$ cat config.mk
export PLATFORM = asap7
export DESIGN_NAME = ysyx_24070016_seq_ctrl
export DESIGN_NICKNAME = d
export VERILOG_FILES = /design/src/rtl/ysyx_24070016_seq_ctrl.sv
export SDC_FILE = /design/constraint.sdc
export NUM_CORES = 1
export LEC_CHECK = 0
export BUFFER_PORTS_ARGS = -buffer_cell BUFx4_ASAP7_75t_R
export CAP_MARGIN = 20
export CORE_AREA = 1.2 1.2 19 19.2
export CORNER = TC
export DETAILED_ROUTE_END_ITERATION = 10
export DIE_AREA = 0 0 20.2 20.4
export PLACE_DENSITY = 0.87
export SYNTH_ARGS = -nofsm -noshare
export SYNTH_HDL_FRONTEND = slang
export SYNTH_SLANG_ARGS = --single-unit
$ cat constraint.sdc
# times in ps, capacitances in fF
create_clock -name clk -period 500 [get_ports clk]
set_clock_uncertainty 15 [all_clocks]
set_input_delay 75 -clock clk [delete_from_list [all_inputs] [get_ports clk]]
set_output_delay 75 -clock clk [all_outputs]
set_load 1 [all_outputs]
$ cat src/rtl/ysyx_24070016_seq_ctrl.sv
// Multi-cycle instruction sequencer: owns PC and IR and fetches over a valid/ready request.
// It steps each instruction through decode/execute/write-back and halts on ebreak, bus error or misaligned PC.
module ysyx_24070016_seq_ctrl #(
   parameter logic [31:0] RESET_PC = 32'h8000_0000
) (
   input  logic        clk,
   input  logic        rst,
   output logic        ifu_req_valid,
   input  logic        ifu_req_ready,
   output logic [31:0] ifu_req_addr,
   input  logic        ifu_resp_valid,
   input  logic [31:0] ifu_resp_data,
   input  logic        ifu_resp_err,
   output logic [31:0] inst,
   input  logic        dec_rf_wen,
   input  logic        dec_ebreak,
   input  logic [31:0] next_pc,
   input  logic [31:0] halt_ret,
   output logic [31:0] pc,
   output logic        rf_we,
   output logic        commit,
   output logic [31:0] commit_pc,
   output logic        halt,
   output logic        fault,
   output logic [31:0] halt_code,
   output logic [63:0] instret,
   output logic [63:0] cycles
);

   localparam logic [31:0] NOP = 32'h0000_0013;

   typedef enum logic [2:0] {
      S_FETCH_REQ  = 3'd0,
      S_FETCH_WAIT = 3'd1,
      S_DECODE     = 3'd2,
      S_EXEC       = 3'd3,
      S_WB         = 3'd4,
      S_HALT       = 3'd5
   } state_e;

   state_e      state_q;
   logic [31:0] pc_q;
   logic [31:0] inst_q;
   logic        halt_q;
   logic        fault_q;
   logic [31:0] halt_code_q;
   logic [63:0] instret_q;
   logic [63:0] cycles_q;

   logic [63:0] instret_d;
   logic [63:0] cycles_d;
   logic        in_wb;
   logic        misalign;

   assign in_wb     = (state_q == S_WB);
   assign misalign  = |next_pc[1:0];
   assign instret_d = instret_q + 64'd1;
   assign cycles_d  = cycles_q + 64'd1;

   // ebreak wins over misalignment: it still retires, but never writes the register file
   assign rf_we  = in_wb & dec_rf_wen & ~dec_ebreak & ~misalign;
   assign commit = in_wb & (dec_ebreak | ~misalign);

   assign ifu_req_valid = (state_q == S_FETCH_REQ);
   assign ifu_req_addr  = pc_q;
   assign inst          = inst_q;
   assign pc            = pc_q;
   assign commit_pc     = pc_q;
   assign halt          = halt_q;
   assign fault         = fault_q;
   assign halt_code     = halt_code_q;
   assign instret       = instret_q;
   assign cycles        = cycles_q;

   always_ff @(posedge clk) begin
      if (rst) begin
         state_q     <= S_FETCH_REQ;
         pc_q        <= RESET_PC;
         inst_q      <= NOP;
         halt_q      <= 1'b0;
         fault_q     <= 1'b0;
         halt_code_q <= 32'h0;
         instret_q   <= 64'h0;
         cycles_q    <= 64'h0;
      end else begin
         if (state_q != S_HALT) begin
            cycles_q <= cycles_d;
         end
         case (state_q)
            S_FETCH_REQ: begin
               if (ifu_req_ready) begin
                  state_q <= S_FETCH_WAIT;
               end
            end
            S_FETCH_WAIT: begin
               if (ifu_resp_valid) begin
                  if (ifu_resp_err) begin
                     halt_q  <= 1'b1;
                     fault_q <= 1'b1;
                     state_q <= S_HALT;
                  end else begin
                     inst_q  <= ifu_resp_data;
                     state_q <= S_DECODE;
                  end
               end
            end
            S_DECODE: state_q <= S_EXEC;
            S_EXEC:   state_q <= S_WB;
            S_WB: begin
               if (dec_ebreak) begin
                  instret_q   <= instret_d;
                  halt_code_q <= halt_ret;
                  halt_q      <= 1'b1;
                  state_q     <= S_HALT;
               end else if (misalign) begin
                  halt_q  <= 1'b1;
                  fault_q <= 1'b1;
                  state_q <= S_HALT;
               end else begin
                  pc_q      <= next_pc;
                  instret_q <= instret_d;
                  state_q   <= S_FETCH_REQ;
               end
            end
            S_HALT:  state_q <= S_HALT;
            default: state_q <= S_FETCH_REQ;
         endcase
      end
   end

endmodule

After elaboration in Yosys (flattened, before gate mapping)
Index checks and enable logic that the tools add are counted.
- flip-flop bits (word level): 229
- bits of input ports: 103
- output and inout port bits: 293
- word-level logic and storage cells: 56
- add/sub/neg operators: 2
- eq/ne operators: 13
- multiplexer cells: 15
- bitwise gates (word level): 8
- reductions and logical operators: 10
- operator list (operator ; number):
    64-bit by 1-bit adder with 64-bit output (second input constant) ; 2
    64-bit two-way mux ; 2
    3-bit case mux with 6 select lines ; 1
    3-bit two-way mux ; 5
    2-bit != test (second input constant) ; 4
    3-bit by 2-bit == test with 1-bit output (second input constant) ; 2
    3-bit == test (second input constant) ; 2
    2-bit AND reduction ; 3
    3-bit AND reduction ; 2
    1-bit two-way mux ; 5
    5-bit AND reduction ; 1
    1-bit bitwise AND ; 4
    2-bit by 1-bit != test with 1-bit output (second input constant) ; 2
    1-bit case mux with 2 select lines ; 2
    4-bit AND reduction ; 1
    3-bit by 1-bit == test with 1-bit output (second input constant) ; 1
    3-bit zero test ; 1
    3-bit by 2-bit != test with 1-bit output (second input constant) ; 1
    3-bit != test (second input constant) ; 1
    1-bit NOT ; 3
    2-bit nonzero test ; 1
    2-bit OR reduction ; 1
    1-bit OR ; 1

Depth between registers and ports, before layout
Gate-level depths: netlist of run 1.
- depth in word-level cells: 4
- depth in mapped cells: 9

Worst setup path after synthesis of run 1
OpenSTA, ideal clock, no wires.
- path type: register to register
- from: register instret_q[32] (netlist: instret[32])
- to: register instret_q[55] (netlist: instret[55])
- library setup time: 20.5 ps
- data arrival time: 344.6 ps
- path slack: 119.8 ps
- stages on the path, launching flop included: 8
- buffers on the path: 1
- clock period less this slack: 380.2 ps
- cell sequence: DFFHQNx1 > BUFx6f > OR4x1 > OR5x1 > OR5x1 > OR5x1 > OR4x1 > NAND2x1
- cells in the longest elaborated chain, start to end: 3
- ends and longest elaborated chain (item ; RTL line ; source):
    start, declared ; 47 ; logic [63:0] instret_q;
    start signal, assigned ; 111 ; instret_q <= instret_d;
    start signal, assigned ; 121 ; instret_q <= instret_d;
    64-bit by 1-bit adder with 64-bit output (*) ; 57 ; assign instret_d = instret_q + 64'd1;
    64-bit two-way mux ; 115 ; end else if (misalign) begin
    64-bit two-way mux (*) ; 110 ; if (dec_ebreak) begin
Every way passes the cells marked *; elsewhere a longest branch is shown, timed or not. The select of a mux whose other input is x is not followed.
A chain may end at the register's enable or synchronous reset.

Worst setup path in the final report of run 1
- from: register state_q[0]
- to: register instret_q[52] (netlist: instret[52])
- cells in the longest elaborated chain, start to end: 2
- ends and longest elaborated chain (item ; RTL line ; source):
    start, declared ; 41 ; state_e state_q;
    start signal, assigned ; 77 ; state_q <= S_FETCH_REQ;
    start signal, assigned ; 92 ; state_q <= S_FETCH_WAIT;
    start signal, assigned ; 100 ; state_q <= S_HALT;
    3-bit == test ; 89 ; case (state_q)
    2-bit AND reduction (no line) ; - ;
Every way passes these cells.

==> parameters.txt, run 1 <==
Parameter                              Value

Run status
  Result of the run ... finished clean

Clock tree
  Setup Buffers After CTS ... 0
  Number of buffers between clock root and the deepest sink ... 3
  Clock H-tree levels ... 1
  Clock insertion delay at the later pin of the skew report ... 99 ps
  Root buffer cell ... BUFx4_ASAP7_75t_R
  Total CTS buffers ... 28
  Clock tree from TritonCTS ... done
  TritonCTS Sinks ... about 230
  Clk slew on worst S/H paths ... 15 ps

Finish
  Number of non-filler instances in the completed layout ... 1,895
  Antenna cells ... 0
  Number of nets at the end of the flow ... about 1,900
  Ratio of cells with drive above 1 in the final layout ... between 40% and 50%
  Layout-stage area growth over the synthesis result ... 29.6%

Synthesis
  Total number of yosys warnings ... 1
  Number of distinct standard cells referenced by the synthesized netlist ... 26
  Library cell with the largest summed area after synthesis ... DFFHQNx1_ASAP7_75t_R
  Syn nets ... around 1,500
  Synth Cell Area ... around 160 sq um
  Area contributors post-synth ... DFFHQNx1_ASAP7_75t_R (41%), OA211x2_ASAP7_75t_R (7.5%), INVx1_ASAP7_75t_R (6.5%)
  Post-synth top flop ... DFFHQNx1_ASAP7_75t_R
  Most frequent cells after synthesis ... INVx1_ASAP7_75t_R (245), DFFHQNx1_ASAP7_75t_R (229), BUFx2_ASAP7_75t_R (128)
  Share of flip-flops with an asynchronous set or reset ... 0%
  Synthesized instance count ... ~1,400
  Most common cell in the synthesized netlist ... INVx1_ASAP7_75t_R
  Synthesized flop and latch total ... ~230
  Syn_area_per_cell ... roughly 0.12 sq um
  Sequential fraction of the synthesis area ... 40.6%
  Top cell type's share of synthesized area ... about 40%

Power
  Clock share of power ... approximately two fifths
  Peak supply drop ... between 1500 and 2000 uV
  Internal power component ... between 0.0008 and 0.0009 W
  Sequential share of power ... 52.1%
  LEAKAGE ... roughly 240 nW
  Combinational cell fraction of total power ... approximately a tenth
  Power spent charging and discharging nets ... roughly 0.00024 W
  Pwr dens ... around 5000 nW/um^2
  Net switching share of the total power ... between 20% and 30%

STA
  Transition time of the tightest slew-check pin ... around 260 ps
  Achievable frequency ... about 2200 MHz
  Post-Route Setup TNS ... 0 ps
  Worst slew slack as a fraction of its limit ... approximately 19%
  Hold violation total from the final report ... 0
  Crit share post-route ... 89.4%
  Tmin final ... about 450 ps
  Number of setup violations in the final report ... 0
  Count of pins over their slew limit ... 0
  Setup repair after global routing missed its margin ... no

Critical path
  Critical path startpoint ... state_q[0]$_SDFFE_PP0P_
  Crit-path slowest cell ... OR5x1_ASAP7_75t_R
  Crit path kind ... register to register
  CP max stage delay ... 107 ps
  Kind of start point of the critical path ... register
  Start of the worst register-to-register path ... state_q[0]$_SDFFE_PP0P_
  Cell type with the highest occurrence count on the critical path ... OR5x1_ASAP7_75t_R
  Crit. End Element ... register
  Critical path arrival ... approximately 500 ps
  Max FO, Critical Path ... 16
  Critical Path RT ... around 570 ps
  Critical path cell sequence ... INVx2 -> OR3x1 -> OR5x1 -> OR5x1 -> OR4x1 -> NAND2x1

Floorplan
  Number of top-level pins ... 396
  Core box area ... 316 sq um
  Die Footprint ... slightly above 400 sq um
  Chip width ... 20.2 um
  Floorplan die height ... 20.4 um
  Num rows ... between 60 and 70
  Effective utilization at floorplan ... between 50% and 60%

Routing
  Mean number of vias per cell ... roughly 7.6
  Number of vias after detailed routing ... 14,300
  Post-detailed-routing wire length ... ~4.7 mm
  Count of TritonRoute iterations in the first routing pass ... 4
  M3 wire len ... between 2 and 2.5 mm
  Wire length per cell after detailed routing ... roughly 2.5 um
  Wire length on M4 ... about 640 um
  Wl on M2 ... 1.57 mm
  Count of unresolved DRC violations after routing ... 0
  Violation count after the first detailed-routing iteration ... 284
  Number of nets with antenna violations after routing ... 0

Min path
  Hold Crit Class ... input port to register
  Startpoint of the most critical hold path ... ifu_resp_data[0]

Global route
  Sum of overflow across all layers after global routing ... 0
  Routing usage on M4 ... approximately 4.2%
  Maximum number of pins on one net before global-route repair ... between 60 and 70
  M2 usage ... roughly 28%
  M3 track demand over resource in global routing ... 27.9%
  Global-route layer with the greatest usage ... M2
  Number of global-route vias before repair ... around 13,000
  First-pass GRT wire length ... 7.03 mm
  Tot GR Track Use ... a little over an eighth

Place
  Cell count after placement ... around 1,800
  Sum of net half-perimeters after detailed placement ... ~3.5 mm
  Routability Congestion ... approximately 0.59
  Count of port buffers added during placement ... just under 400

Job
  Max_cap viols ... 0
==> worst max-delay path, delay by kind of cell (launching register included) <==
| family | cells | cell delay (ps) |
|---|---|---|
| DFF | 1 | 83 |
| buffers and inverters | 1 | 29 |
| and+or+nand+nor | 5 | 296 |
==> final timing paths <==
kind	to	slack (ps)	depth (start not counted)
max reg2reg	instret[52]$_SDFFE_PP0P_	53	6
max	instret[52]$_SDFFE_PP0P_	53	6
min reg2reg	cycles[61]$_SDFFE_PP0P_	44	1
min	inst[0]$_SDFFE_PP1P_	13	3
==> layout make-up <==
class,instances,area (sq um)
Fill cell,1402,103
Multi-Input combinational cell,745,77.3
Sequential cell,229,66.8
Timing Repair Buffer,498,48.1
Inverter,246,10.8
Clock buffer,45,6.28
Tap cell,132,3.85
==> cells by family after synthesis <==
kind of cell / after synthesis / share of synthesized area [%]
AOI/OAI and AO/OA: 218 / 15.3
xor gates and xnor gates: 40 / 3.90
buffers and inverters: 376 / 12.4
DFF: 229 / 40.6
and+or+nand+nor: 487 / 27.8
==> per-stage QoR <==
step	total power [W]	util (%)	cell area (sq um)	hold WS, ps	setup WS, ps
after floorplan	0.000631	-	164	39.8	120
after global placement	0.000673	63.4	200	42.2	66.7
after detailed placement	0.000674	63.4	200	44.4	58.9
after CTS	0.00109	67.5	213	2.62	51.6
after global routing	0.00111	67.5	213	5.11	37.4
final	0.00109	67.5	213	12.5	53.1
==> timing repair <==
item	CTS	global route
gates resized for setup	0	0
hold buffers	91	1
endpoints found under the hold margin	91	1
==> placed cells by master (no fill, tap or decap), types with 5 or more instances in the layout <==
master / netlist / routed
AND3x1_ASAP7_75t_R: 48 / 48
AND4x1_ASAP7_75t_R: 5 / 5
BUFx4_ASAP7_75t_R: 0 / 398
OR5x1_ASAP7_75t_R: 37 / 37
AND2x2_ASAP7_75t_R: 43 / 43
AOI211x1_ASAP7_75t_R: 15 / 15
XNOR2x2_ASAP7_75t_R: 40 / 40
BUFx8_ASAP7_75t_R: 0 / 26
BUFx2_ASAP7_75t_R: 128 / 104
AOI21x1_ASAP7_75t_R: 7 / 7
BUFx3_ASAP7_75t_R: 1 / 9
OR4x1_ASAP7_75t_R: 105 / 105
OAI21x1_ASAP7_75t_R: 29 / 29
OR3x1_ASAP7_75t_R: 90 / 90
NAND2x1_ASAP7_75t_R: 96 / 96
DFFHQNx1_ASAP7_75t_R: 229 / 229
OR2x2_ASAP7_75t_R: 35 / 35
OA21x2_ASAP7_75t_R: 5 / 5
AO21x1_ASAP7_75t_R: 51 / 51
OA211x2_ASAP7_75t_R: 106 / 106
NOR3x1_ASAP7_75t_R: 5 / 5
NOR2x1_ASAP7_75t_R: 22 / 22
INVx1_ASAP7_75t_R: 245 / 244
==> power groups by stage <==
stage / logic, W / registers [W] / clock network, W
floorplan: 0.0000503 / 0.000581 / 0
global placement: 0.0000901 / 0.000583 / 0
detailed placement: 0.0000907 / 0.000583 / 0
CTS: 0.000104 / 0.000566 / 0.000416
global route: 0.000109 / 0.000565 / 0.000436
finish: 0.000105 / 0.000565 / 0.000416
==> flip-flops by register name, indices dropped and copies added, names as in the netlist <==
name	flops
cycles	64
instret	64
commit_pc	32
halt_code	32
inst	32
state_q	3
fault	1
halt	1
==> layer usage <==
metal / vias up / part of all wire, %
M7: - / 0
M3: 1319 / 49
M2: 7429 / 33
M4: 256 / 14
M6: 0 / 0
M5: 0 / 4.3
M1: 5308 / -
Power figures use the tool's default switching activity.
==> run 2: changes to the inputs <==
--- a/config.mk
+++ b/config.mk
@@ -12,6 +12,7 @@
 export DETAILED_ROUTE_END_ITERATION = 10
 export DIE_AREA = 0 0 20.2 20.4
 export PLACE_DENSITY = 0.87
+export RECOVER_POWER = 50
 export SYNTH_ARGS = -nofsm -noshare
 export SYNTH_HDL_FRONTEND = slang
 export SYNTH_SLANG_ARGS = --single-unit
==> run 2 against run 1 <==
Against the previous run:
- critical path type unchanged
- core utilization barely moved
- combinational power barely moved
- sequential cell count did not move
- via count did not move
- largest cell class unchanged
- the flow now finishes with violations (slew limit)
- first-iteration DRC count did not move
==> parameters.txt, run 2 (same netlist as run 1, synthesis figures left out) <==
Parameter                              Value

Clock tree
  Root buffer cell ... BUFx4_ASAP7_75t_R
  Clock H-tree levels ... 1
  Total CTS buffers ... 28
  TritonCTS Sinks ... between 200 and 250
  Clock insertion delay at the later pin of the skew report ... roughly 99 ps
  Resized Gates After CTS ... 0
  Clock tree from TritonCTS ... done
  Setup Buffers After CTS ... 0
  Number of buffers between clock root and the deepest sink ... 3
  Hold bufs inserted after CTS ... 91
  Clk slew on worst S/H paths ... approximately 15 ps

Job
  Max_cap viols ... 0

Place
  Sum of net half-perimeters after detailed placement ... 3.47 mm
  Placed standard-cell area ... around 200 sq um
  Routability Congestion ... a little under 0.6
  Count of port buffers added during placement ... about 400

Routing
  Count of unresolved DRC violations after routing ... 0
  Wire length per cell after detailed routing ... roughly 2.5 um
  Number of nets with antenna violations after routing ... 0
  Mean number of vias per cell ... about 7.6
  Count of TritonRoute iterations in the first routing pass ... 4
  Number of vias after detailed routing ... about 14,000
  Violation count after the first detailed-routing iteration ... 284
  Post-detailed-routing wire length ... roughly 4.7 mm

Critical path
  Max FO, Critical Path ... 16
  Worst path bufs/invs ... 1
  Crit-path slowest cell ... OR5x1_ASAP7_75t_R
  Crit path kind ... register to register
  Critical path cell sequence ... INVx1 -> OR3x1 -> OR5x1 -> OR5x1 -> OR4x1 -> NAND2x1
  Critical path arrival ... about 530 ps
  Cell type with the highest occurrence count on the critical path ... OR5x1_ASAP7_75t_R
  Critical Path RT ... 566 ps
  Crit. End Element ... register
  CP max stage delay ... around 110 ps
  Kind of start point of the critical path ... register
  Cell family with most CP delay ... simple AND/OR/NAND/NOR gates

STA
  Hold violation total from the final report ... 0
  Tmin final ... between 400 and 500 ps
  Number of setup violations in the final report ... 0
  Minimum hold slack ... around 13 ps
  Achievable frequency ... roughly 2200 MHz
  Crit share post-route ... about 92%
  Worst slew slack as a fraction of its limit ... -4.80%
  Post-Route Setup TNS ... 0 ps
  Count of pins over their slew limit ... 37
  Transition time of the tightest slew-check pin ... 335 ps
  Setup repair after global routing missed its margin ... no

Global route
  Tot GR Track Use ... 13.1%
  Sum of overflow across all layers after global routing ... 0
  Routing usage on M4 ... 4.24%
  M2 usage ... approximately 28%
  First-pass GRT wire length ... around 7 mm
  Maximum number of pins on one net before global-route repair ... around 70
  M3 track demand over resource in global routing ... between 20% and 30%
  Number of global-route vias before repair ... about 13,000
  Global-route layer with the greatest usage ... M2

Power
  Combinational cell fraction of total power ... 9.7%
  Internal power component ... 0.000848 W
  Net switching share of the total power ... 21.9%
  Pwr dens ... 5100 nW/um^2
  LEAKAGE ... ~240 nW
  Power spent charging and discharging nets ... roughly 0.00024 W
  Design Power ... ~0.0011 W
  Sequential share of power ... a little over half
  Peak supply drop ... around 1900 uV
  Clock share of power ... 38.3%

Run status
  Result of the run ... finished, violations left
  Violations in the final reports ... slew limit

Finish
  Antenna cells ... 0
  Number of nets at the end of the flow ... about 1,900
  End-of-flow core utilization ... 67.5%
  Layout-stage area growth over the synthesis result ... 29.6%
  Fill cell count ... ~1,400
  Ratio of cells with drive above 1 in the final layout ... 43.9%
  Commonest cells after routing, fill and taps aside ... BUFx4_ASAP7_75t_R (398), INVx1_ASAP7_75t_R (245), DFFHQNx1_ASAP7_75t_R (229)
  Most common cell after layout, fill and taps aside ... BUFx4_ASAP7_75t_R
  Fin area ... approximately 210 sq um

Floorplan
  Die Footprint ... around 410 sq um
  Core box area ... 316 sq um
  Number of top-level pins ... a little under 400
  Effective utilization at floorplan ... between 50% and 60%
  Floorplan die height ... approximately 20 um
  Chip width ... 20.2 um
  Num rows ... between 60 and 70

Min path
  Hold Crit Class ... input port to register
## run 2: cell types whose count changed in the layout (fill, tap and decap cells not counted)
cell | before | now
INVx2_ASAP7_75t_R | 1 | 0
BUFx2_ASAP7_75t_R | 104 | 105
INVx1_ASAP7_75t_R | 244 | 245
BUFx3_ASAP7_75t_R | 9 | 8
## run 2: through the flow
stage,cells,setup WS [ps]
floorplan,1350,120
global placement,1758,66.7
detailed placement,1758,58.9
CTS,1894,51.6
global route,1895,23.6
finish,1895,40.3
## run 2: layout make-up
cell class	instances	area, sq um	area share [%]
Clock buffer	45	6.28	2.95
Inverter	246	10.8	5.06
Multi-Input combinational cell	745	77.3	36.3
Sequential cell	229	66.8	31.3
Tap cell	132	3.85	1.81
Timing Repair Buffer	498	48.1	22.6
## run 2: final timing paths
path / from / end / slack [ps] / depth (start not counted)
worst max-delay path: state_q[0]$_SDFFE_PP0P_ / instret[52]$_SDFFE_PP0P_ / 40 / 6
worst min-delay path: ifu_resp_data[0] / inst[0]$_SDFFE_PP1P_ / 13 / 3
worst max register to register: state_q[0]$_SDFFE_PP0P_ / instret[52]$_SDFFE_PP0P_ / 40 / 6
worst min register to register: cycles[61]$_SDFFE_PP0P_ / cycles[61]$_SDFFE_PP0P_ / 44 / 1
## run 2: power groups by stage
stage                     sequential [W]  combinational [W]  clock [W]
final                           0.000565           0.000105   0.000416
after global routing            0.000565           0.000109   0.000436
after CTS                       0.000566           0.000104   0.000416
after detailed placement        0.000583          0.0000907          0
after global placement          0.000583          0.0000901          0
after floorplan                 0.000581          0.0000503          0
## run 2: routing by layer
metal,wire length (um),vias up
M5,204,0
M4,638,256
M1,-,5308
M6,0,0
M2,1570,7429
M7,0,-
M3,2290,1319
## run 2: worst min-delay path: cells and delay by family
family,cells,cell delay [ps]
buffers and inverters,1,22
AOI/OAI and AO/OA,1,20
and+or+nand+nor,1,22
==> run 3: changes to the inputs <==
--- a/config.mk
+++ b/config.mk
@@ -7,11 +7,11 @@
 export LEC_CHECK = 0
 export BUFFER_PORTS_ARGS = -buffer_cell BUFx4_ASAP7_75t_R
 export CAP_MARGIN = 20
-export CORE_AREA = 1.2 1.2 19 19.2
+export CORE_AREA = 1.2 1.2 18.5 31.5
 export CORNER = TC
 export DETAILED_ROUTE_END_ITERATION = 10
-export DIE_AREA = 0 0 20.2 20.4
-export PLACE_DENSITY = 0.87
+export DIE_AREA = 0 0 19.7 32.7
+export PLACE_DENSITY = 0.61
 export RECOVER_POWER = 50
 export SYNTH_ARGS = -nofsm -noshare
 export SYNTH_HDL_FRONTEND = slang
==> run 3 against run 2 <==
Against the previous run:
- the flow now finishes without violations
- hold slack improved by 1.9 ps
- largest cell class unchanged
- global-route usage fell by 4.3 points
- critical endpoint is now commit
- cell count is 1.1% lower
- combinational power decreased by 14%
- clock power is essentially flat
- sequential power is essentially flat
- first-iteration DRC count up 33%
- via count fell by 7.6%
- cell area is 2.2% lower
- die area is 56% higher
- highest routed layer is now M6
- sequential share of layout area up 0.70 points
- critical path type is now register to output port
- core utilization decreased by 27 points
==> parameters.txt, run 3 (same netlist as run 1, synthesis figures left out) <==
Parameter                              Value

Finish
  Ratio of cells with drive above 1 in the final layout ... about two fifths
  Layout-stage area growth over the synthesis result ... 26.8%
  Most common cell after layout, fill and taps aside ... BUFx4_ASAP7_75t_R
  Antenna cells ... 0
  Number of non-filler instances in the completed layout ... around 1,900
  Number of nets at the end of the flow ... 1,747
  End-of-flow core utilization ... about two fifths
  Commonest cells after routing, fill and taps aside ... BUFx4_ASAP7_75t_R (395), INVx1_ASAP7_75t_R (245), DFFHQNx1_ASAP7_75t_R (229)

Critical path
  Max FO, Critical Path ... 9
  Critical path arrival ... 356 ps
  Critical path cell sequence ... INVx1 -> OR3x1 -> OR2x2 -> INVx1 -> BUFx4
  Crit. End Element ... output port
  Critical Path RT ... 410 ps
  Kind of start point of the critical path ... register
  Crit-path slowest cell ... DFFHQNx1_ASAP7_75t_R
  CP max stage delay ... ~81 ps
  Cell type with the highest occurrence count on the critical path ... INVx1_ASAP7_75t_R
  Crit path kind ... register to output port

Min path
  Hold Crit Class ... input port to register

Routing
  Wire length per cell after detailed routing ... about 2.6 um
  Number of nets with antenna violations after routing ... 0
  Count of unresolved DRC violations after routing ... 0
  Number of vias after detailed routing ... 13,200
  Violation count after the first detailed-routing iteration ... approximately 380
  Mean number of vias per cell ... roughly 7.1
  Count of TritonRoute iterations in the first routing pass ... 5
  Post-detailed-routing wire length ... 4.95 mm

Clock tree
  TritonCTS Sinks ... 229
  Total CTS buffers ... 14
  Resized Gates After CTS ... 0
  Clock insertion delay at the later pin of the skew report ... about 86 ps
  Hold bufs inserted after CTS ... 0
  Clock tree from TritonCTS ... done
  Number of buffers between clock root and the deepest sink ... 3
  Root buffer cell ... BUFx8_ASAP7_75t_R
  Setup Buffers After CTS ... 0
  Clk slew on worst S/H paths ... roughly 18 ps
  Clock H-tree levels ... 1

Global route
  Tot GR Track Use ... 8.82%
  Sum of overflow across all layers after global routing ... 0
  First-pass GRT wire length ... just over 7 mm
  Number of global-route vias before repair ... about 12,000
  Maximum number of pins on one net before global-route repair ... 68

Run status
  Result of the run ... finished clean

STA
  Achievable frequency ... around 2200 MHz
  Count of pins over their slew limit ... 0
  Number of setup violations in the final report ... 0
  Worst slew slack as a fraction of its limit ... approximately 23%
  Tmin final ... between 400 and 500 ps
  Hold violation total from the final report ... 0
  Post-Route Setup TNS ... 0 ps
  Transition time of the tightest slew-check pin ... about 250 ps
  Setup repair after global routing missed its margin ... no
  Crit share post-route ... 89.3%

Place
  Sum of net half-perimeters after detailed placement ... ~3.9 mm
  Routability Congestion ... 0.577
  Count of port buffers added during placement ... roughly 400
  Cell count after placement ... 1,850

Power
  Design Power ... between 0.001 and 0.0015 W
  Net switching share of the total power ... roughly 23%
  Peak supply drop ... between 2000 and 3000 uV
  Combinational cell fraction of total power ... ~8.5%
  Clock share of power ... 38.8%
  Internal power component ... ~0.00083 W
  Pwr dens ... slightly above 5000 nW/um^2
  LEAKAGE ... approximately 230 nW
  Sequential share of power ... 52.7%
  Power spent charging and discharging nets ... between 0.0002 and 0.00025 W

Floorplan
  Num rows ... between 100 and 150
  Effective utilization at floorplan ... 31.8%
  Chip width ... about 20 um
  Core box area ... roughly 520 sq um
  Floorplan die height ... approximately 33 um
  Die Footprint ... about 640 sq um
  Number of top-level pins ... around 400

Job
  Max_cap viols ... 0
-- run 3: worst max-delay path, delay by kind of cell, from the launching register on --
| family | cells | cell delay, ps |
|---|---|---|
| AND/OR/NAND/NOR | 2 | 109 |
| buffers and inverters | 3 | 81 |
| flip-flops | 1 | 81 |
-- run 3: cell type report --
cell class              count  area (sq um)
clock inverters             3         0.277
inverters                 246          10.8
flip-flops and latches    229          66.8
well taps                 222          6.47
multi-input cells         745          77.3
repair buffers            408          41.6
clock buffers              21          5.21
fillers                  2571           308
-- run 3: power groups by stage --
stage | Combinational, W | Sequential [W] | Clock [W]
finish | 0.0000906 | 0.000564 | 0.000415
detailed placement | 0.0000912 | 0.000583 | 0
global placement | 0.0000907 | 0.000583 | 0
global route | 0.0000954 | 0.000562 | 0.000437
floorplan | 0.0000503 | 0.000581 | 0
CTS | 0.0000917 | 0.000564 | 0.000424
-- run 3: stage by stage --
step           setup WS, ps  cell area [sq um]  hold slack, ps
2_1_floorplan           120                164            39.8
3_3_place_gp           86.8                203            42.7
3_5_place_dp           83.6                203            43.1
4_1_cts                58.0                209            9.80
5_1_grt                32.4                208            7.36
6_report               53.6                208            14.4
-- run 3: path summary, 6_finish.rpt --
kind / cells past startpoint / endpoint / slack, ps / startpoint
setup reg to reg: 7 / instret[14]$_SDFFE_PP0P_ / 67 / state_q[0]$_SDFFE_PP0P_
hold / removal: 2 / halt_code[4]$_SDFFE_PP0P_ / 14 / halt_ret[4]
setup / recovery: 5 / commit / 54 / state_q[0]$_SDFFE_PP0P_
hold reg to reg: 1 / cycles[61]$_SDFFE_PP0P_ / 43 / cycles[61]$_SDFFE_PP0P_
-- run 3: routing by layer --
| metal | wire, um | vias up | GRT usage, % |
|---|---|---|---|
| M1 | - | 5093 | - |
| M2 | 1740 | 7008 | 18.2 |
| M3 | 2340 | 950 | 18.0 |
| M4 | 608 | 169 | 3.80 |
| M5 | 247 | 6 | 3.02 |
| M6 | 7 | 0 | 0 |
| M7 | 0 | - | 0 |
